==> src/rtl/display_pkg.sv <==
// ============================================================================
// display_pkg : shared constants, FSM states and helpers for the BCD display
// Revision    : 1.0 - initial release
// ============================================================================
`default_nettype none

package display_pkg;

   localparam logic [3:0] BLANK_CODE = 4'hF;

   typedef enum logic [1:0] {
      IDLE  = 2'd0,
      SHIFT = 2'd1,
      DONE  = 2'd2
   } state_t;

   // Largest value representable in 'digits' decimal digits: 10^digits - 1.
   function automatic logic [63:0] max_bcd_value(input int digits);
      logic [63:0] v;
      v = 64'd1;
      for (int i = 0; i < digits; i++) begin
         v = v * 64'd10;
      end
      return v - 64'd1;
   endfunction

endpackage

`default_nettype wire

==> src/rtl/credit_bcd_display_if.sv <==
// ============================================================================
// credit_bcd_display_if : count-in / digits-out bundle of the BCD display
// Revision              : 1.0 - initial release
// ============================================================================
`default_nettype none

interface credit_bcd_display_if #(
   parameter int CNT_W  = 4,
   parameter int DIGITS = 4
);
   logic                  in_valid;
   logic                  in_ready;
   logic [CNT_W-1:0]      count;
   logic                  blank_lz;
   logic [4*DIGITS-1:0]   digits;
   logic                  out_valid;
   logic                  ovf;

   modport master (
      output in_valid, count, blank_lz,
      input  in_ready, digits, out_valid, ovf
   );

   modport slave (
      input  in_valid, count, blank_lz,
      output in_ready, digits, out_valid, ovf
   );
endinterface

`default_nettype wire

==> src/rtl/bcd_digit_adj.sv <==
// ============================================================================
// bcd_digit_adj : double-dabble digit correction (>=5 -> +3), combinational
// Revision      : 1.0 - initial release
// ============================================================================
`default_nettype none

module bcd_digit_adj (
   input  wire logic [3:0] d_i,
   output logic      [3:0] d_o
);
   assign d_o = (d_i >= 4'd5) ? d_i + 4'd3 : d_i;
endmodule

`default_nettype wire

==> src/rtl/credit_bcd_display.sv <==
// ============================================================================
// credit_bcd_display : scales a credit count by STEP and converts it to BCD
//                      digits via a shift-and-add-3 FSM, with saturation
// Revision           : 1.0 - initial release
// ============================================================================
`default_nettype none

module credit_bcd_display
   import display_pkg::*;
#(
   parameter int CNT_W  = 4,
   parameter int STEP   = 10,
   parameter int DIGITS = 4
) (
   input  wire logic             clk,
   input  wire logic             rst_n,
   credit_bcd_display_if.slave   bus
);

   localparam int          PROD_W   = (STEP == 1) ? CNT_W : CNT_W + $clog2(STEP);
   localparam int          BCD_W    = 4 * DIGITS;
   localparam int          CNT_BITS = $clog2(PROD_W + 1);
   localparam logic [63:0] MAX_VAL  = max_bcd_value(DIGITS);

   state_t                state_q,     state_d;
   logic [PROD_W-1:0]     bin_q,       bin_d;
   logic [BCD_W-1:0]      bcd_q,       bcd_d;
   logic [CNT_BITS-1:0]   cnt_q,       cnt_d;
   logic                  ovf_pend_q,  ovf_pend_d;
   logic                  blank_q,     blank_d;
   logic [BCD_W-1:0]      digits_q,    digits_d;
   logic                  ovf_q,       ovf_d;
   logic                  out_valid_q, out_valid_d;

   logic [PROD_W-1:0]     w_prod;
   logic                  w_prod_ovf;
   logic [BCD_W-1:0]      w_bcd_adj;
   logic [BCD_W-1:0]      w_blanked;

   assign w_prod     = PROD_W'(bus.count) * PROD_W'(STEP);
   assign w_prod_ovf = (64'(w_prod) > MAX_VAL);

   for (genvar gi = 0; gi < DIGITS; gi++) begin : g_adj
      bcd_digit_adj u_adj (
         .d_i (bcd_q[4*gi +: 4]),
         .d_o (w_bcd_adj[4*gi +: 4])
      );
   end

   // Blank every digit above the most significant non-zero one; digit 0 always shows.
   always_comb begin
      logic w_seen;
      w_seen    = 1'b0;
      w_blanked = bcd_q;
      for (int i = DIGITS - 1; i > 0; i--) begin
         if (bcd_q[4*i +: 4] != 4'd0) begin
            w_seen = 1'b1;
         end
         if (!w_seen) begin
            w_blanked[4*i +: 4] = BLANK_CODE;
         end
      end
   end

   always_comb begin
      state_d     = state_q;
      bin_d       = bin_q;
      bcd_d       = bcd_q;
      cnt_d       = cnt_q;
      ovf_pend_d  = ovf_pend_q;
      blank_d     = blank_q;
      digits_d    = digits_q;
      ovf_d       = ovf_q;
      out_valid_d = 1'b0;

      case (state_q)
         IDLE: begin
            if (bus.in_valid) begin
               bin_d      = w_prod;
               bcd_d      = '0;
               cnt_d      = CNT_BITS'(PROD_W);
               ovf_pend_d = w_prod_ovf;
               blank_d    = bus.blank_lz;
               state_d    = SHIFT;
            end
         end
         SHIFT: begin
            {bcd_d, bin_d} = {w_bcd_adj, bin_q} << 1;
            cnt_d          = cnt_q - CNT_BITS'(1);
            if (cnt_q == CNT_BITS'(1)) begin
               state_d = DONE;
            end
         end
         DONE: begin
            if (ovf_pend_q) begin
               digits_d = {DIGITS{4'h9}};
            end else if (blank_q) begin
               digits_d = w_blanked;
            end else begin
               digits_d = bcd_q;
            end
            ovf_d       = ovf_pend_q;
            out_valid_d = 1'b1;
            state_d     = IDLE;
         end
         default: begin
            state_d = IDLE;
         end
      endcase
   end

   always_ff @(posedge clk or negedge rst_n) begin
      if (!rst_n) begin
         state_q     <= IDLE;
         bin_q       <= '0;
         bcd_q       <= '0;
         cnt_q       <= '0;
         ovf_pend_q  <= 1'b0;
         blank_q     <= 1'b0;
         digits_q    <= '0;
         ovf_q       <= 1'b0;
         out_valid_q <= 1'b0;
      end else begin
         state_q     <= state_d;
         bin_q       <= bin_d;
         bcd_q       <= bcd_d;
         cnt_q       <= cnt_d;
         ovf_pend_q  <= ovf_pend_d;
         blank_q     <= blank_d;
         digits_q    <= digits_d;
         ovf_q       <= ovf_d;
         out_valid_q <= out_valid_d;
      end
   end

   assign bus.in_ready  = (state_q == IDLE);
   assign bus.digits    = digits_q;
   assign bus.ovf       = ovf_q;
   assign bus.out_valid = out_valid_q;

endmodule

`default_nettype wire

==> src/flat_wrapper.sv <==
// flat-port wrapper written by rule: the top's interface ports become plain ports
module credit_bcd_display_flat import display_pkg::*;
#(
   parameter int CNT_W  = 4,
   parameter int STEP   = 10,
   parameter int DIGITS = 4
)
  (clk, rst_n, bus_in_valid, bus_count, bus_blank_lz, bus_in_ready, bus_digits, bus_out_valid, bus_ovf);
  credit_bcd_display_if #(.CNT_W(CNT_W), .DIGITS(DIGITS)) bus_i ();
  input  wire logic clk;
  input  wire logic rst_n;
  input wire logic [$bits(bus_i.in_valid)-1:0] bus_in_valid;
  input wire logic [$bits(bus_i.count)-1:0] bus_count;
  input wire logic [$bits(bus_i.blank_lz)-1:0] bus_blank_lz;
  output wire logic [$bits(bus_i.in_ready)-1:0] bus_in_ready;
  output wire logic [$bits(bus_i.digits)-1:0] bus_digits;
  output wire logic [$bits(bus_i.out_valid)-1:0] bus_out_valid;
  output wire logic [$bits(bus_i.ovf)-1:0] bus_ovf;
  assign bus_i.in_valid = bus_in_valid;
  assign bus_i.count = bus_count;
  assign bus_i.blank_lz = bus_blank_lz;
  assign bus_in_ready = bus_i.in_ready;
  assign bus_digits = bus_i.digits;
  assign bus_out_valid = bus_i.out_valid;
  assign bus_ovf = bus_i.ovf;
  credit_bcd_display #(.CNT_W(CNT_W), .STEP(STEP), .DIGITS(DIGITS)) u_core (.clk(clk), .rst_n(rst_n), .bus(bus_i));
endmodule
==> config.mk <==
export PLATFORM = asap7
export DESIGN_NAME = credit_bcd_display_flat
export DESIGN_NICKNAME = d
export VERILOG_FILES = /design/src/rtl/display_pkg.sv /design/src/rtl/credit_bcd_display_if.sv /design/src/rtl/bcd_digit_adj.sv /design/src/rtl/credit_bcd_display.sv /design/src/flat_wrapper.sv
export SDC_FILE = /design/constraint.sdc
export NUM_CORES = 1
export LEC_CHECK = 0
export BUFFER_PORTS_ARGS = -buffer_cell BUFx2_ASAP7_75t_R
export CORE_UTILIZATION = 55
export CORNER = BC
export CTS_BUF_LIST = BUFx8_ASAP7_75t_R
export DETAILED_ROUTE_END_ITERATION = 8
export PLACE_DENSITY = 0.77
export RECOVER_POWER = 25
export SYNTH_ARGS = -nofsm -noshare
export SYNTH_HDL_FRONTEND = slang
export SYNTH_SLANG_ARGS = --single-unit
==> constraint.sdc <==
# times in ps, capacitances in fF
create_clock -name clk -period 167 [get_ports clk]
set_input_delay 8.35 -clock clk [delete_from_list [all_inputs] [get_ports clk]]
set_output_delay 8.35 -clock clk [all_outputs]
set_load 1 [all_outputs]
==> asap7_excerpts/config.mk <==
# Excerpt of asap7/config.mk
# A value set with ?= is a default, which the design's own settings replace.
export DONT_USE_CELLS          = *x1p*_ASAP7* *xp*_ASAP7*
export DONT_USE_CELLS          += SDF* ICG*
export IO_PLACER_H             ?= M4
export IO_PLACER_V             ?= M5
export MIN_ROUTING_LAYER       ?= M2
export MIN_CLK_ROUTING_LAYER   ?= M4
export MAX_ROUTING_LAYER       ?= M7
==> asap7_excerpts/tech.lef <==
# Excerpt of asap7/lef/asap7_tech_1x_201209.lef
LAYER M2
  TYPE ROUTING ;
  DIRECTION HORIZONTAL ;
  WIDTH 0.018 ;
  PITCH 0.045 0.036 ;
END M2
LAYER M3
  TYPE ROUTING ;
  DIRECTION VERTICAL ;
  PITCH 0.036 ;
  WIDTH 0.018 ;
END M3
LAYER M4
  TYPE ROUTING ;
  DIRECTION HORIZONTAL ;
  PITCH 0.048 ;
  WIDTH 0.024 ;
END M4
LAYER M5
  TYPE ROUTING ;
  DIRECTION VERTICAL ;
  PITCH 0.048 ;
  WIDTH 0.024 ;
END M5
LAYER M6
  TYPE ROUTING ;
  DIRECTION HORIZONTAL ;
  PITCH 0.064 ;
  WIDTH 0.032 ;
END M6
LAYER M7
  TYPE ROUTING ;
  DIRECTION VERTICAL ;
  PITCH 0.064 ;
  WIDTH 0.032 ;
  TYPE ROUTING ;
  DIRECTION VERTICAL ;
END M7
# Excerpt of asap7/lef/asap7sc7p5t_28_R_1x_220121a.lef
SITE asap7sc7p5t
  CLASS CORE ;
  SIZE 0.054 BY 0.270 ;
END asap7sc7p5t
==> asap7_excerpts/setRC.tcl <==
# Excerpt of asap7/setRC.tcl
# kohm/um and fF/um, for estimates until the routed wires are extracted.
set_layer_rc -layer M2 -resistance 4.62311E-02 -capacitance 1.84542E-01
set_layer_rc -layer M3 -resistance 3.63251E-02 -capacitance 1.53955E-01
set_layer_rc -layer M4 -resistance 2.03083E-02 -capacitance 1.89434E-01
set_layer_rc -layer M5 -resistance 1.93005E-02 -capacitance 1.71593E-01
set_layer_rc -layer M6 -resistance 1.18619E-02 -capacitance 1.76146E-01
set_layer_rc -layer M7 -resistance 1.25311E-02 -capacitance 1.47030E-01
set_wire_rc -signal -resistance 3.23151E-02 -capacitance 1.73323E-01
set_wire_rc -clock -resistance 5.13971E-02 -capacitance 1.44549E-01
==> asap7_excerpts/cells.lib <==
/* Excerpt of the cell library that the flow read, with its values unchanged. It holds, for a
   selection of cell families, the type with the most total area after synthesis of run 1. Some
   cells of the worst setup path after synthesis of run 1 are included. Some of that path's arcs
   have their delay table, in full. Of an arc's conditions, only those that set its delay on the
   path are kept. Further tables are examples, with their first few index points only. Units and
   nominal conditions, the same in each file, are given once. Everything else is left out. */
/* asap7/lib/NLDM/asap7sc7p5t_AO_RVT_FF_nldm_211120.lib.gz */
library (asap7sc7p5t_AO_RVT_FF_nldm_211120) {
  delay_model : table_lookup;
  capacitive_load_unit (1,ff);
  leakage_power_unit : "1pW";
  time_unit : "1ps";
  voltage_unit : "1V";
  nom_temperature : 0;
  nom_voltage : 0.77;
  operating_conditions (PVT_0P77V_0C) {
    process : 1;
    temperature : 0;
    voltage : 0.77;
  }
  lu_table_template (delay_template_7x7_x1) {
    variable_1 : input_net_transition;
    variable_2 : total_output_net_capacitance;
  }
  cell (AO21x1_ASAP7_75t_R) {
    area : 0.08748;
    leakage_power () {
      value : 82.0151;
    }
    pin (Y) {
      direction : output;
      function : "(A1 * A2) + (B)";
    }
    pin (A1) {
      direction : input;
      capacitance : 0.620008;
      rise_capacitance : 0.620008;
      fall_capacitance : 0.611597;
    }
    pin (A2) {
      direction : input;
      capacitance : 0.634173;
      rise_capacitance : 0.634173;
      fall_capacitance : 0.634001;
    }
    pin (B) {
      direction : input;
      capacitance : 0.634463;
      rise_capacitance : 0.626818;
      fall_capacitance : 0.634463;
    }
  }
  cell (AOI22x1_ASAP7_75t_R) {
    area : 0.1458;
    pin (Y) {
      direction : output;
      function : "(!A1 * !B1) + (!A1 * !B2) + (!A2 * !B1) + (!A2 * !B2)";
      timing () {
        related_pin : "B1";
        timing_sense : negative_unate;
        timing_type : combinational;
        when : "(!A1 * A2 * B2)";
        cell_rise (delay_template_7x7_x1) {
          index_1 ("5, 10, 20, 40, 80, 160, 320");
          index_2 ("0.72, 1.44, 2.88, 5.76, 11.52, 23.04, 46.08");
          values ( \
            "9.34232, 11.2018, 14.8912, 22.2133, 36.8009, 65.9576, 124.232", \
            "10.5773, 12.4419, 16.1565, 23.4843, 38.0849, 67.2345, 125.506", \
            "12.6833, 14.7445, 18.5666, 25.919, 40.5605, 69.7444, 128.025", \
            "15.7451, 18.2002, 22.6703, 30.6027, 45.394, 74.5729, 132.813", \
            "20.14, 23.2298, 28.5392, 38.1786, 54.736, 84.2005, 142.739", \
            "26.7339, 30.5944, 37.344, 49.2825, 68.9387, 102.392, 162.352", \
            "37.0937, 41.9994, 50.633, 65.3284, 90.0051, 130.043, 198.994" \
          );
        }
      }
    }
    pin (A1) {
      direction : input;
      capacitance : 1.19891;
      rise_capacitance : 1.19891;
      fall_capacitance : 1.18192;
    }
    pin (A2) {
      direction : input;
      capacitance : 1.33496;
      rise_capacitance : 1.33496;
      fall_capacitance : 1.33453;
    }
    pin (B1) {
      direction : input;
      capacitance : 1.10319;
      rise_capacitance : 1.10246;
      fall_capacitance : 1.10319;
    }
    pin (B2) {
      direction : input;
      capacitance : 1.24856;
      rise_capacitance : 1.23395;
      fall_capacitance : 1.24856;
    }
  }
}
/* asap7/lib/NLDM/asap7sc7p5t_INVBUF_RVT_FF_nldm_220122.lib.gz */
library (asap7sc7p5t_INVBUF_RVT_FF_nldm_211120) {
  cell (INVx1_ASAP7_75t_R) {
    area : 0.04374;
    leakage_power () {
      value : 32.6162;
    }
    pin (Y) {
      direction : output;
      function : "!A";
    }
    pin (A) {
      direction : input;
      capacitance : 0.683716;
      rise_capacitance : 0.683678;
      fall_capacitance : 0.683716;
    }
  }
}
/* asap7/lib/NLDM/asap7sc7p5t_OA_RVT_FF_nldm_211120.lib.gz */
library (asap7sc7p5t_OA_RVT_FF_nldm_211120) {
  cell (OAI22x1_ASAP7_75t_R) {
    area : 0.1458;
    leakage_power () {
      value : 120.078;
    }
    pin (Y) {
      direction : output;
      function : "(!A1 * !A2) + (!B1 * !B2)";
    }
    pin (A1) {
      direction : input;
      capacitance : 1.19764;
      rise_capacitance : 1.18129;
      fall_capacitance : 1.19764;
    }
    pin (A2) {
      direction : input;
      capacitance : 1.33519;
      rise_capacitance : 1.33519;
      fall_capacitance : 1.33423;
    }
    pin (B1) {
      direction : input;
      capacitance : 1.10439;
      rise_capacitance : 1.10301;
      fall_capacitance : 1.10439;
    }
    pin (B2) {
      direction : input;
      capacitance : 1.24926;
      rise_capacitance : 1.24926;
      fall_capacitance : 1.23281;
    }
  }
}
/* asap7/lib/NLDM/asap7sc7p5t_SIMPLE_RVT_FF_nldm_211120.lib.gz */
library (asap7sc7p5t_SIMPLE_RVT_FF_nldm_250407) {
  lu_table_template (delay_template_7x7) {
    variable_1 : input_net_transition;
    variable_2 : total_output_net_capacitance;
  }
  cell (AND3x1_ASAP7_75t_R) {
    area : 0.08748;
    cell_leakage_power : 64.4823;
    leakage_power () {
      value : 64.4823;
    }
    pin (Y) {
      direction : output;
      function : "(A * B * C)";
    }
    pin (A) {
      direction : input;
      capacitance : 0.653322;
      rise_capacitance : 0.652422;
      fall_capacitance : 0.653322;
    }
    pin (B) {
      direction : input;
      capacitance : 0.612447;
      rise_capacitance : 0.612447;
      fall_capacitance : 0.601276;
    }
    pin (C) {
      direction : input;
      capacitance : 0.645417;
      rise_capacitance : 0.645417;
      fall_capacitance : 0.633478;
    }
  }
  cell (NAND2x2_ASAP7_75t_R) {
    area : 0.1458;
    pin (Y) {
      direction : output;
      function : "(!A) + (!B)";
      timing () {
        related_pin : "B";
        timing_sense : negative_unate;
        timing_type : combinational;
        cell_fall (delay_template_7x7) {
          index_1 ("5, 10, 20, 40, 80, 160, 320");
          index_2 ("1.44, 2.88, 5.76, 11.52, 23.04, 46.08, 92.16");
          values ( \
            "5.19586, 6.74077, 9.7204, 15.5943, 27.2733, 50.5912, 97.2108", \
            "6.33679, 8.18775, 11.2237, 17.1119, 28.8092, 52.1383, 98.758", \
            "7.66387, 10.1078, 13.9841, 20.1783, 31.9038, 55.2383, 101.869", \
            "9.16517, 12.4305, 17.5801, 25.558, 38.0818, 61.4642, 108.167", \
            "10.6479, 14.888, 21.7986, 32.4248, 48.6971, 73.8867, 120.57", \
            "11.4928, 17.1735, 26.2761, 40.5253, 62.1803, 94.8745, 145.462", \
            "10.3385, 17.9382, 30.049, 48.7805, 77.8976, 121.511, 187.362" \
          );
        }
      }
    }
    pin (A) {
      direction : input;
      capacitance : 2.09909;
      rise_capacitance : 2.09909;
      fall_capacitance : 2.03619;
    }
    pin (B) {
      direction : input;
      capacitance : 2.22176;
      rise_capacitance : 2.21795;
      fall_capacitance : 2.22176;
    }
  }
}
/* asap7/lib/NLDM/asap7sc7p5t_SEQ_RVT_FF_nldm_220123.lib */
library (asap7sc7p5t_SEQ_RVT_FF_nldm_220123) {
  power_lut_template (passive_power_template_7x1) {
    variable_1 : input_transition_time;
  }
  cell (DFFASRHQNx1_ASAP7_75t_R) {
    area : 0.37908;
    leakage_power () {
      value : 190.671;
    }
    pin (QN) {
      direction : output;
      function : "IQN";
    }
    pin (CLK) {
      direction : input;
      capacitance : 0.503152;
      rise_capacitance : 0.503152;
      fall_capacitance : 0.502958;
      internal_power () {
        when : "(!D * !RESETN * !SETN * !QN)";
        rise_power (passive_power_template_7x1) {
          index_1 ("5, 10");
          values ( \
            "0.3345, 0.32966" \
          );
        }
      }
    }
    pin (D) {
      direction : input;
      capacitance : 0.623429;
      rise_capacitance : 0.623429;
      fall_capacitance : 0.620511;
    }
    pin (RESETN) {
      direction : input;
      capacitance : 0.802909;
      rise_capacitance : 0.802909;
      fall_capacitance : 0.800303;
    }
    pin (SETN) {
      direction : input;
      capacitance : 1.16446;
      rise_capacitance : 1.16211;
      fall_capacitance : 1.16446;
    }
    ff (IQN,IQNN) {
      clear : "!SETN";
      clocked_on : "CLK";
      next_state : "!D";
      preset : "!RESETN";
    }
  }
}
### After elaboration in Yosys (flattened, before gate mapping)

Index checks and enable logic that the tools add are counted.

| word-level totals | value |
|---|---|
| input bits | 8 |
| logic and storage cells | 51 |
| register bits after elaboration | 48 |

| cells by class | value |
|---|---|
| magnitude comparators | 4 |
| reductions and logical operators | 8 |
| eq/ne operators | 5 |
| multiply operators | 1 |
| add/subtract/negate cells | 5 |
| multiplexer cells | 21 |

Operators with widths:

| cell | number |
|---|---|
| two-way mux 16 bit | 2 |
| one-hot mux 16 bit (2 select lines) | 1 |
| two-way mux 4 bit | 7 |
| greater-or-equal comparator 4 x 3 -> 1 bit, second input constant | 4 |
| one-hot mux 8 bit (2 select lines) | 1 |
| adder 4 x 2 -> 4 bit, second input constant | 3 |
| nonzero test 4 bit | 3 |
| two-way mux 8 bit | 1 |
| one-hot mux 4 bit (2 select lines) | 1 |
| multiplier 4 x 3 -> 7 bit, second input constant | 1 |
| AND reduction 2 bit | 3 |
| equality test 4 x 1 -> 1 bit, second input constant | 1 |
| two-way mux 1 bit | 4 |
| two-way mux 2 bit | 2 |
| one-hot mux 2 bit (2 select lines) | 1 |
| subtractor 4 x 1 -> 4 bit, second input constant | 1 |
| adder 3 x 2 -> 3 bit, second input constant | 1 |
| two-way mux 3 bit | 1 |
| equality test 2 x 1 -> 1 bit, second input constant | 1 |
| equality test 2 bit, second input constant | 1 |
| zero test 2 bit | 1 |
| != test 2 x 1 -> 1 bit, second input constant | 1 |
| != test 2 bit, second input constant | 1 |
| nonzero test 2 bit | 1 |

### Longest topological paths before layout

Gate-level depths: netlist of run 1.

| logic depth | value |
|---|---|
| depth in word-level cells | 6 |
| mapped depth | 6 |

### Cells and area by module

Synthesis of run 1 repeated with hierarchy kept, for this count alone.

| unflattened totals | value |
|---|---|
| cell total of the unflattened synthesis | 265 |
| area total of the unflattened synthesis | 37.616 um^2 |

By module, submodules not included:

| module | area each (um^2) | seq. area each (um^2) | instances | cells each |
|---|---|---|---|---|
| credit_bcd_display | 32.484 | 17.817 | 1 | 213 |
| bcd_digit_adj | 1.283 | 0.000 | 4 | 13 |

### Worst setup path after synthesis of run 1

No wires, ideal clock.

| timing path | value |
|---|---|
| path kind | reg2reg |
| start point | reg u_core.bcd_q[14] |
| end point | reg u_core.digits_q[6] (netlist: u_core.bus.digits[6]) |
| data arrival time | 155.3 ps |
| clock period less this slack | 170.8 ps |
| library setup time | 15.5 ps |
| cell stages (with the launch flop) | 5 |
| path buffers | 0 |
| path slack | -3.8 ps |
| required time | 151.5 ps |
| cell sequence | DFFASRHQNx1 > NAND2x2 > OR3x2 > OR5x2 > AOI22x1 |

| between the ends | value |
|---|---|
| cells in the longest elaborated chain, start to end | 6 |

Ends and longest elaborated chain:

| what | RTL line | text |
|---|---|---|
| start, declared | credit_bcd_display.sv:27 | `logic [BCD_W-1:0] bcd_q, bcd_d;` |
| start signal, assigned | credit_bcd_display.sv:116 | `bcd_q <= '0;` |
| start signal, assigned | credit_bcd_display.sv:126 | `bcd_q <= bcd_d;` |
| nonzero test 4 bit | credit_bcd_display.sv:56 | `if (bcd_q[4*i +: 4] != 4'd0) begin` |
| two-way mux 1 bit (3 in a row) | credit_bcd_display.sv:56 |  |
| two-way mux 4 bit | credit_bcd_display.sv:59 | `if (!w_seen) begin` |
| two-way mux 16 bit | credit_bcd_display.sv:97 | `end else if (blank_q) begin` |
| end signal, assigned | credit_bcd_display.sv:130 | `digits_q <= digits_d;` |
| end, declared | credit_bcd_display.sv:31 | `logic [BCD_W-1:0] digits_q, digits_d;` |

Every way passes these cells.
A chain may end at the register's enable or synchronous reset.

### Worst setup path after layout of run 1

| timing path | value |
|---|---|
| start point | reg u_core.state_q[1] |
| end point | reg u_core.bin_q[7] |

| between the ends | value |
|---|---|
| cells in the longest elaborated chain, start to end | 3 |
| elaborated cells on any way between the ends | 6 |
| classes of those cells | 2 x eq/ne; 1 x mux; 3 x reduce/logical |

Ends and longest elaborated chain:

| what | RTL line | text |
|---|---|---|
| start, declared | credit_bcd_display.sv:25 | `state_t state_q, state_d;` |
| start signal, assigned | credit_bcd_display.sv:124 | `state_q <= state_d;` |
| equality test 2 x 1 -> 1 bit / zero test 2 bit (equally long branches) | credit_bcd_display.sv:76 | `case (state_q)` |
| nonzero test 2 bit (no line) / != test 2 bit (equally long branches) | n/a |  |
| AND reduction 2 bit (no line) | n/a |  |
| end signal, assigned | credit_bcd_display.sv:125 | `bin_q <= bin_d;` |
| end, declared | credit_bcd_display.sv:26 | `logic [PROD_W-1:0] bin_q, bin_d;` |

Several ways; a longest one is shown, not always the timed one.

### The excerpt's cells in the synthesized netlist of run 1

Cells by type:

| cell | number | total area (um^2) |
|---|---|---|
| DFFASRHQNx1 | 47 | 17.817 |
| OAI22x1 | 11 | 1.604 |
| AO21x1 | 18 | 1.575 |
| AND3x1 | 17 | 1.487 |
| INVx1 | 34 | 1.487 |
| AOI22x1 | 8 | 1.166 |
| NAND2x2 | 2 | 0.292 |
| other types (27) | 108 | 11.154 |
| all cells | 245 | 36.581 |

### Cell delays on the worst setup path before layout of run 1

No wires, ideal clock.

| launch | value |
|---|---|
| path kind | reg2reg |
| launch clock arrival | 0.0 ps |

Arc by arc:

| cell | pins | edge in and out | input transition (ps) | output load (fF) | arc delay (ps) |
|---|---|---|---|---|---|
| DFFASRHQNx1 | CLK->QN | rise->rise | 0.0 | 5.96 | 55.0 |
| NAND2x2 | B->Y | rise->fall | 44.9 | 1.91 | 10.5 |
| OR3x2 | C->Y | fall->fall | 14.4 | 3.70 | 30.3 |
| OR5x2 | D->Y | fall->fall | 16.0 | 4.41 | 46.8 |
| AOI22x1 | B1->Y | fall->rise | 22.1 | 0.62 | 12.7 |

| end of the path | value |
|---|---|
| data arrival time | 155.3 ps |
| required time | 151.5 ps |
| path slack | -3.8 ps |

==> results.md, run 1 <==
* Crit. Startpoint: u_core.state_q[1]
* Mapped Cells at 245
* WS Path Type: flip-flop to flip-flop
* Worst setup path endpoint: u_core.bin_q[7]
* DR pass1 iterations at 3
* Sequential share of power at 35.1%
* Skew final at 1.693 ps
* Internal power at 1.483 mW
* Final setup TNS at 0 ps
* Die height at 10.16 microns
* Sw Ratio at 37.46%
* Crit Path Max Fanout at 19
* Lkg Pwr at 21.14 nW
* Core area at 63.42 sq um
* Final setup margin at 3.893 ps
* Num ports at 27
* Distinct cells, synth at 34
* Combinational fraction of design power at 50.8%
* R2r startpoint: u_core.state_q[1]
* Yosys warns at 1
* Die area at 103.1 sq um
* Seq/Total Area, Yosys at 48.70%
* Area Overhead vs Synth at 23.44%
* Synthesized flop and latch total at 47
* GRT Total Usage at 8.157%
* Final hold vios at 0
* Run status: finished, final reports clean
* Clock Path Buffers at 2
* Resized cells post-CTS at 0
* P_sw at 0.8881 mW
* Power share of the clock group at 14.1%
* Hold Slack at 0.6956 ps
* Worst R2R Path Depth at 4
* Rows at 29
* Final Slew Violations at 0
* Commonest non-fill, non-tap cells in the layout: 47 x DFFASRHQNx1, 47 x TIEHIx1, 34 x INVx1, 34 x BUFx2, 23 x BUFx3
* CP Capture Type: flip-flop
* Routed WL per cell at 1.591 microns
* GPL Wtd Cong at 0.5549
* Pre-CTS setup slack at 5.674 ps
* Worst setup SP type: flip-flop
* Post-CTS Setup Repair Bufs at 0
* PwrDens at 52500 nW/um^2
* Post-synth top area share at 48.70%
* Synth top area cells: DFFASRHQNx1 49%, OAI22x1 4.4%, AO21x1 4.3%, AND3x1 4.1%, INVx1 4.1%
* Layout cell share with drive strength beyond 1 at 31.38%
* Post-Syn Area per Cell at 0.1493 sq um
* Fin crit share at 97.67%
* Flop2flop setup slack at 4 ps
* Worst Max-Slew Pin Slew at 83.47 ps
* Port Buffer Count at 25
* Post-route ant nets at 0
* TritonCTS clock tree: done
* Clk slew on worst S/H paths at 13 ps
* Min Tclk post-route at 163.1 ps
* Maximum VDD drop at 11.18 mV
* Fmax at 6.131 GHz
* Nets at 348
* Synthesized area at 36.58 sq um
* Largest net degree at the start of global routing at 25
* Drt total wl at 635 microns
* DR vias at 2571
* Hpwl dp at 486.4 microns
* Total global routing overflow at 0
* Antenna diodes at 0
* Die Width at 10.16 microns
* Routed vias/inst at 6.444
* First-pass GRT wire length at 1086 microns
* CTS HTree Levels at 2
* Sink Count at 47
* Hold Crit Class: input pin to flip-flop
* Clock Tree Root: BUFx8
* Vias in the first global route at 2441
* Final core occ at 71.20%
* Slew HR at 73.92%
* Post-synth top area cell: DFFASRHQNx1
* 1st-iter DRT viols at 42
* Initial Util at 57.68%
* Crit path required time at 190 ps
* Max cap viols at 0
* # DRC at 0
* Clock Latency Late Sink at 37 ps
* CTS buffer count at 5
* RSZ-0062 raised after global routing: false
* R2R Path End: u_core.bin_q[7]
* Finish-stage setup viols at 0
* CP arrival at 186 ps
per-stage QoR:
stage	total power, mW	instances	area [sq um]
after detailed placement	2.040	383	43.33
after global placement	2.020	383	43.33
after CTS	2.375	399	45.23
final	2.371	399	45.15
after floorplan	1.758	291	38.59
after global routing	2.451	399	45.15
metal layers:
layer	wire, microns	part of all wire (%)	GRT usage (%)
M5	16	2.5	2.057
M3	347	55	18.05
M2	212	33	17.10
M4	59	9.3	2.337
M7	0	0	0
M6	0	0	0
power groups by stage:
stage               logic [mW]  registers [mW]  clock network (mW)
floorplan                0.927           0.832                   0
global placement          1.18           0.835                   0
detailed placement        1.20           0.841                   0
CTS                       1.21           0.831               0.337
global route              1.26           0.843               0.348
finish                    1.20           0.832               0.335
cell usage after synthesis:
library cell and count:
AND3x1 17, OR5x2 1, AO21x1 18, AOI21x1 9
XNOR2x2 6, INVx2 2, OA21x2 9, AO221x1 3
OA211x2 8, NOR3x1 1, NOR2x1 5, NAND2x2 2
TIEHIx1 1, BUFx3 4, AND4x1 4, OAI21x1 7
OR3x1 6, BUFx2 14, AND4x2 1, INVx1 34
MAJx2 1, AO22x1 1, AND5x1 1, DFFASRHQNx1 47
NAND2x1 10, AO32x1 4, XOR2x2 1, AOI22x1 8
OR3x2 1, OR3x4 2, OAI22x1 11, AND2x2 4
OR2x2 1, TIELOx1 1
worst max-delay path: stages, from the launching register on:
cell         delay (ps)
DFFASRHQNx1          54
BUFx6f               24
OAI21x1              30
AO221x1              33
OAI21x1               7
cell families (layout without fill, tap and decap cells):
| group | after synthesis | in the layout | share of synthesized area, % |
|---|---|---|---|
| flops | 47 | 47 | 48.70 |
| buf+inv | 54 | 104 | 8.131 |
| xor+xnor | 7 | 7 | 3.069 |
| other cells | 2 | 48 | 0.2391 |
| simple gates | 56 | 56 | 14.63 |
| compound gates | 78 | 78 | 24.87 |
| fa+ha+maj | 1 | 1 | 0.3587 |
registers in the layout (all words and copies together) (netlist names):
name                  count
u_core.bin_q              7
u_core.state_q            2
u_core.bcd_q             16
u_core.bus.digits        16
u_core.bus.out_valid      1
u_core.blank_q            1
u_core.cnt_q              4
worst min-delay path by stage:
stage	start	endpoint	slack (ps)	depth (start not counted)
CTS	bus_count[2]	u_core.bin_q[6]	0.3	4
detailed placement	rst_n	u_core.bin_q[3]	22	1
floorplan	rst_n	u_core.bcd_q[0]	-9	0
global route	bus_count[2]	u_core.bin_q[6]	2	4
finish	bus_count[2]	u_core.bin_q[6]	0.7	4
global placement	rst_n	u_core.bin_q[3]	22	1
layout make-up:
class | count | area, sq um
Sequential cell | 47 | 17.82
Clock inverter | 1 | 0.08748
Tap cell | 58 | 1.691
Timing Repair Buffer | 60 | 4.928
Inverter | 36 | 1.604
Fill cell | 332 | 18.27
Multi-Input combinational cell | 142 | 15.70
Tie cell | 48 | 2.100
Clock buffer | 7 | 1.225
repair_timing:
action,CTS,global route
endpoints found under the setup margin,0,0
hold buffers,8,0
hold endpoints to repair,27,0
No activity file was read; power rests on OpenSTA's default activity.
==> inputs of run 2 (changes only) <==
--- a/config.mk
+++ b/config.mk
@@ -5,13 +5,15 @@
 export SDC_FILE = /design/constraint.sdc
 export NUM_CORES = 1
 export LEC_CHECK = 0
-export BUFFER_PORTS_ARGS = -buffer_cell BUFx2_ASAP7_75t_R
+export ABC_AREA = 1
 export CORE_UTILIZATION = 55
 export CORNER = BC
 export CTS_BUF_LIST = BUFx8_ASAP7_75t_R
 export DETAILED_ROUTE_END_ITERATION = 8
-export PLACE_DENSITY = 0.77
+export DONT_BUFFER_PORTS = 1
+export PLACE_DENSITY = 0.74
 export RECOVER_POWER = 25
+export SLEW_MARGIN = 20
 export SYNTH_ARGS = -nofsm -noshare
 export SYNTH_HDL_FRONTEND = slang
 export SYNTH_SLANG_ARGS = --single-unit
==> run 2 against run 1 <==
Against the previous run: wire length increased by 1.1%; total power increased by 7.8%; worst setup slack improved by 0.56 ps; final area increased by 3.2%; clock-buffer cell count fell by 2; sequential share of layout area decreased by 1.2 points; combinational power rose by 13%; die area rose by 8.2%; the run now ends with negative hold slack unresolved; clock skew rose by 0.30 ps; hold slack got worse by 2.0 ps; fmax up 0.35%.
==> results.md, run 2 <==
* Die Width at 10.56 microns
* Crit path required time at 193 ps
* WS Path Type: flip-flop to flip-flop
* DR vias at 2493
* GRT Total Usage at 7.484%
* Worst R2R Path Depth at 5
* DR pass1 iterations at 2
* Hold Crit Class: input pin to async pin
* Fin crit share at 97.33%
* Crit Path Max Fanout at 13
* Non-Filler Instances at 410
* # DRC at 0
* Clock Latency Late Sink at 37 ps
* Fmax at 6.152 GHz
* Antenna diodes at 0
* 1st-iter DRT viols at 41
* Yosys warns at 1
* Core area at 71.41 sq um
* Placed cells at 381
* TritonCTS clock tree: done
* Total global routing overflow at 0
* Clk slew on worst S/H paths at 15 ps
* Fillers at 380
* Final core occ at 65.25%
* Nets at 355
* Rows at 31
* CTS buffer count at 5
* Post-synth ARST share at 100.0%
* Post-synth top area share at 44.18%
* Sink Count at 47
* Run status: finished with violations
* PwrDens at 54830 nW/um^2
* Post-Syn Area per Cell at 0.1456 sq um
* Worst Max-Slew Pin Slew at 150.8 ps
* Area Overhead vs Synth at 15.55%
* Clock Tree Root: BUFx8
* Final setup margin at 4.457 ps
* Vias in the first global route at 2386
* Distinct cells, synth at 33
* Final hold vios at 1
* Max cap viols at 0
* RSZ-0062 raised after global routing: false
* CP Capture Type: flip-flop
* Post-synth top area cell: DFFASRHQNx1
* Num ports at 27
* Commonest non-fill, non-tap cells in the layout: 47 x DFFASRHQNx1, 47 x TIEHIx1, 35 x INVx1, 27 x NAND2x1, 27 x NOR2x1
* Initial Util at 56.47%
* Skew final at 1.989 ps
* Layout cell share with drive strength beyond 1 at 24.14%
* Failing checks: negative hold slack
* Routed vias/inst at 6.080
* Port Buffer Count at 0
* CTS HTree Levels at 2
* Final Slew Violations at 0
* Drt total wl at 642 microns
* Register area at 17.82 sq um
* Die height at 10.56 microns
* Die area at 111.6 sq um
* Clock Path Buffers at 2
* Pre-CTS setup slack at 2.312 ps
* Post-route cell area at 46.60 sq um
* CP arrival at 188 ps
* Slew HR at 52.87%
* Hpwl dp at 468.1 microns
* R2r startpoint: u_core.state_q[0]
* R2R Path End: u_core.bin_q[2]
* Largest net degree at the start of global routing at 48
* Synth cell count leaders: 47 x DFFASRHQNx1, 35 x INVx1, 27 x NAND2x1, 27 x NOR2x1, 17 x OAI21x1
* Seq/Total Area, Yosys at 44.18%
* Mapped Cells at 277
* Post-route ant nets at 0
* Synthesized area at 40.33 sq um
* Finish-stage setup viols at 0
* First-pass GRT wire length at 1088 microns
* Maximum VDD drop at 12.75 mV
* Most frequent cell after synthesis: DFFASRHQNx1
* Routed WL per cell at 1.566 microns
* GPL Wtd Cong at 0.5542
* Lkg Pwr at 22.07 nW
* Primary FF master, synth: DFFASRHQNx1
* Worst setup SP type: flip-flop
* Synth top area cells: DFFASRHQNx1 44%, NAND2x1 5.9%, NOR2x1 5.9%, OAI21x1 4.9%, AOI21x1 4.3%
* Hold Slack at -1.350 ps
* Placed Area at 43.84 sq um
* Multi-input logic area at 18.92 sq um
* Total power at 2.555 mW
* Min Tclk post-route at 162.5 ps
* Synthesized flop and latch total at 47
* Final setup TNS at 0 ps
* Flop2flop setup slack at 4 ps
[run 2: worst max-delay path, cell delays in order (launching register included)]
cell,delay (ps)
DFFASRHQNx1,52
BUFx3,28
NOR2x2,22
BUFx3,19
AO21x1,13
OA21x2,16
[run 2: final cells by class]
type | count | share of cell area, %
flip-flops and latches | 47 | 38.24
tie cells | 48 | 4.506
repair buffers | 33 | 6.258
well taps | 62 | 3.880
multi-input cells | 172 | 40.61
clock inverters | 3 | 0.5006
inverters | 40 | 4.130
clock buffers | 5 | 1.877
[run 2: how the worst max path moves through the flow]
stage / end / from / depth (start not counted) / slack (ps)
floorplan: u_core.bcd_q[13] / u_core.state_q[0] / 6 / 9
global placement: u_core.bcd_q[13] / u_core.state_q[0] / 5 / 5
detailed placement: u_core.bcd_q[13] / u_core.state_q[0] / 5 / 2
CTS: u_core.bcd_q[15] / u_core.state_q[0] / 5 / 1
global route: u_core.bcd_q[15] / u_core.state_q[0] / 5 / 0.3
finish: u_core.bin_q[2] / u_core.state_q[0] / 5 / 4
[run 2: routing by layer]
metal | wire length [microns] | track usage [%]
M2 | 240 | 16.25
M3 | 332 | 16.09
M4 | 58 | 2.337
M5 | 11 | 1.596
M6 | 0 | 0
M7 | 0 | 0
[run 2: cell families (layout without fill, tap and decap cells)]
kind of cell,after synthesis,after routing,synth area share [%]
AOI/OAI and AO/OA,74,74,20.97
xor gates and xnor gates,11,11,4.375
buffers and inverters,56,81,8.677
DFF,47,47,44.18
other,2,48,0.2169
and+or+nand+nor,87,87,21.58
[run 2: report_power, final]
part | internal [mW] | switching, mW
Sequential | 0.693 | 0.210
Combinational | 0.630 | 0.721
Clock | 0.146 | 0.154
Total | 1.47 | 1.09
[run 2: what timing repair did]
| action | CTS | global route |
|---|---|---|
| setup endpoints to repair | 1 | 9 |
| hold buffers | 14 | 0 |
| gates resized for setup | 1 | 0 |
| setup buffers | 0 | 7 |
| cloned | 0 | 0 |
| hold endpoints to repair | 58 | 0 |
| pin swaps | 0 | 1 |
==> inputs of run 3 (changes only) <==
--- a/config.mk
+++ b/config.mk
@@ -11,7 +11,7 @@
 export CTS_BUF_LIST = BUFx8_ASAP7_75t_R
 export DETAILED_ROUTE_END_ITERATION = 8
 export DONT_BUFFER_PORTS = 1
-export PLACE_DENSITY = 0.74
+export PLACE_DENSITY = 0.71
 export RECOVER_POWER = 25
 export SLEW_MARGIN = 20
 export SYNTH_ARGS = -nofsm -noshare
==> constraint.sdc (replaced) <==
# times in ps, capacitances in fF
create_clock -name clk -period 200 [get_ports clk]
set_input_delay 10 -clock clk [delete_from_list [all_inputs] [get_ports clk]]
set_output_delay 10 -clock clk [all_outputs]
set_load 1 [all_outputs]
==> run 3 against run 2 <==
Against the previous run: the run now ends clean; critical path depth unchanged; total power down 19%; final area down 3.0%; register-to-register slack better by 17 ps; combinational power down 23%; clock skew up 0.46 ps; hold slack better by 2.3 ps; largest power group unchanged; highest routed layer unchanged.
==> results.md, run 3 (synthesized netlist as in run 2, its figures left out) <==
* RSZ-0062 raised after global routing: false
* Min Tclk post-route at 178.7 ps
* Num ports at 27
* CP Capture Type: flip-flop
* Register area at 17.82 sq um
* Hpwl dp at 469.4 microns
* Skew final at 2.447 ps
* P_sw at 0.8874 mW
* Nets at 342
* DR pass1 iterations at 3
* Sink Count at 47
* Clock Path Buffers at 2
* Antenna diodes at 0
* Run status: finished, final reports clean
* GPL Wtd Cong at 0.5765
* CTS HTree Levels at 2
* Layout cell share with drive strength beyond 1 at 21.19%
* Internal power at 1.172 mW
* Clk slew on worst S/H paths at 14 ps
* Hold Slack at 0.9586 ps
* Largest net degree at the start of global routing at 48
* Drt total wl at 635 microns
* Die Width at 10.56 microns
* Rows at 31
* Post-route ant nets at 0
* Total global routing overflow at 0
* Area Overhead vs Synth at 12.11%
* Sw Ratio at 43.09%
* Final setup TNS at 0 ps
* Clock Latency Late Sink at 38 ps
* Port Buffer Count at 0
* CTS buffer count at 5
* Hold Crit Class: input pin to flip-flop
* Crit Path Max Fanout at 9
* Finish-stage setup viols at 0
* Lkg Pwr at 20.30 nW
* Crit-path max cell delay at 67 ps
* PwrDens at 45550 nW/um^2
* Routed WL per cell at 1.599 microns
* Fmax at 5.595 GHz
* # DRC at 0
* 1st-iter DRT viols at 52
* Core area at 71.41 sq um
* Initial Util at 56.47%
* Worst path slowest cell: DFFASRHQNx1
* Final hold vios at 0
* Routed vias/inst at 6.113
* Sequential share of power at 37.3%
* Post-CTS Setup Repair Bufs at 0
* Die area at 111.6 sq um
* Slew HR at 50.97%
* CP arrival at 203 ps
* Crit-path cells: INVx4 -> NOR2x2 -> BUFx3 -> OAI21x1 -> NAND2x2
* Final setup margin at 21.26 ps
* Placed Area at 43.08 sq um
* Post-route cell area at 45.21 sq um
* Pre-CTS setup slack at 25.01 ps
* Clock Tree Root: BUFx8
* Multi-input logic area at 18.92 sq um
* Final Slew Violations at 0
* Maximum VDD drop at 8.732 mV
* Fin crit share at 89.37%
* Vias in the first global route at 2333
* WS Path Type: flip-flop to flip-flop
* TritonCTS clock tree: done
* First-pass GRT wire length at 1079 microns
* Fillers at 403
* Combinational fraction of design power at 50.7%
* Crit path required time at 224 ps
* Final core occ at 63.31%
* Worst Max-Slew Pin Slew at 156.9 ps
* Worst setup SP type: flip-flop
* Commonest non-fill, non-tap cells in the layout: 47 x DFFASRHQNx1, 47 x TIEHIx1, 35 x INVx1, 27 x NAND2x1, 27 x NOR2x1
* DR vias at 2427
* GRT Total Usage at 7.550%
* Max cap viols at 0
* Die height at 10.56 microns
* Power share of the clock group at 12.0%
run 3: cell count changes in the layout (fill, tap and decap cells not counted):
| cell | change |
|---|---|
| BUFx3 | -9 |
| INVx2 | +1 |
| BUFx6f | -4 |
| INVx3 | -1 |
run 3: cell type report:
cell class                      count  share of cell area (%)
Clock buffer                        5                   1.935
Clock inverter                      3                  0.5160
Inverter                           40                   4.224
Multi-Input combinational cell    172                   41.86
Sequential cell                    47                   39.41
Tap cell                           62                   3.999
Tie cell                           48                   4.644
Timing Repair Buffer               20                   3.418
run 3: power by group through the flow:
stage	clock, mW	sequential (mW)	combinational, mW
floorplan	0	0.700	1.04
finish	0.247	0.768	1.04
detailed placement	0	0.776	1.02
global route	0.261	0.780	1.10
CTS	0.250	0.769	1.05
global placement	0	0.774	1.01
run 3: per-layer routing:
metal | wire length [microns] | vias to the layer above | track usage, %
M7 | 0 | - | 0
M6 | 0 | 0 | 0
M5 | 11 | 0 | 1.710
M4 | 51 | 13 | 2.410
M3 | 323 | 103 | 15.62
M2 | 248 | 1357 | 17.02
M1 | - | 954 | -
run 3: repair_timing:
item                      CTS  global route
gates resized for setup     0             0
hold buffers               14             0
hold endpoints to repair   59             0
run 3: final timing paths:
path | to | start | depth (start not counted) | slack [ps]
setup / recovery | u_core.bcd_q[13] | u_core.state_q[1] | 5 | 21
hold / removal | u_core.bin_q[5] | bus_count[1] | 4 | 1
setup reg to reg | u_core.bcd_q[13] | u_core.state_q[1] | 5 | 21
hold reg to reg | u_core.bus.digits[15] | u_core.bus.digits[15] | 1 | 38
max in group asynchronous | u_core.bus.digits[2] | rst_n | 1 | 168
min in group asynchronous | u_core.bin_q[4] | rst_n | 1 | 3
run 3: critical path: cells and delay by family, from the launching register on:
| family | cells | cell delay, ps |
|---|---|---|
| flip-flops | 1 | 67 |
| AND/OR/NAND/NOR | 2 | 33 |
| AO/OA/AOI/OAI | 1 | 16 |
| buffers and inverters | 2 | 47 |
run 3: stage by stage:
step / power, mW / cells
finish: 2.059 / 397
global route: 2.142 / 397
global placement: 1.788 / 375
floorplan: 1.737 / 323
CTS: 2.070 / 397
detailed placement: 1.797 / 375
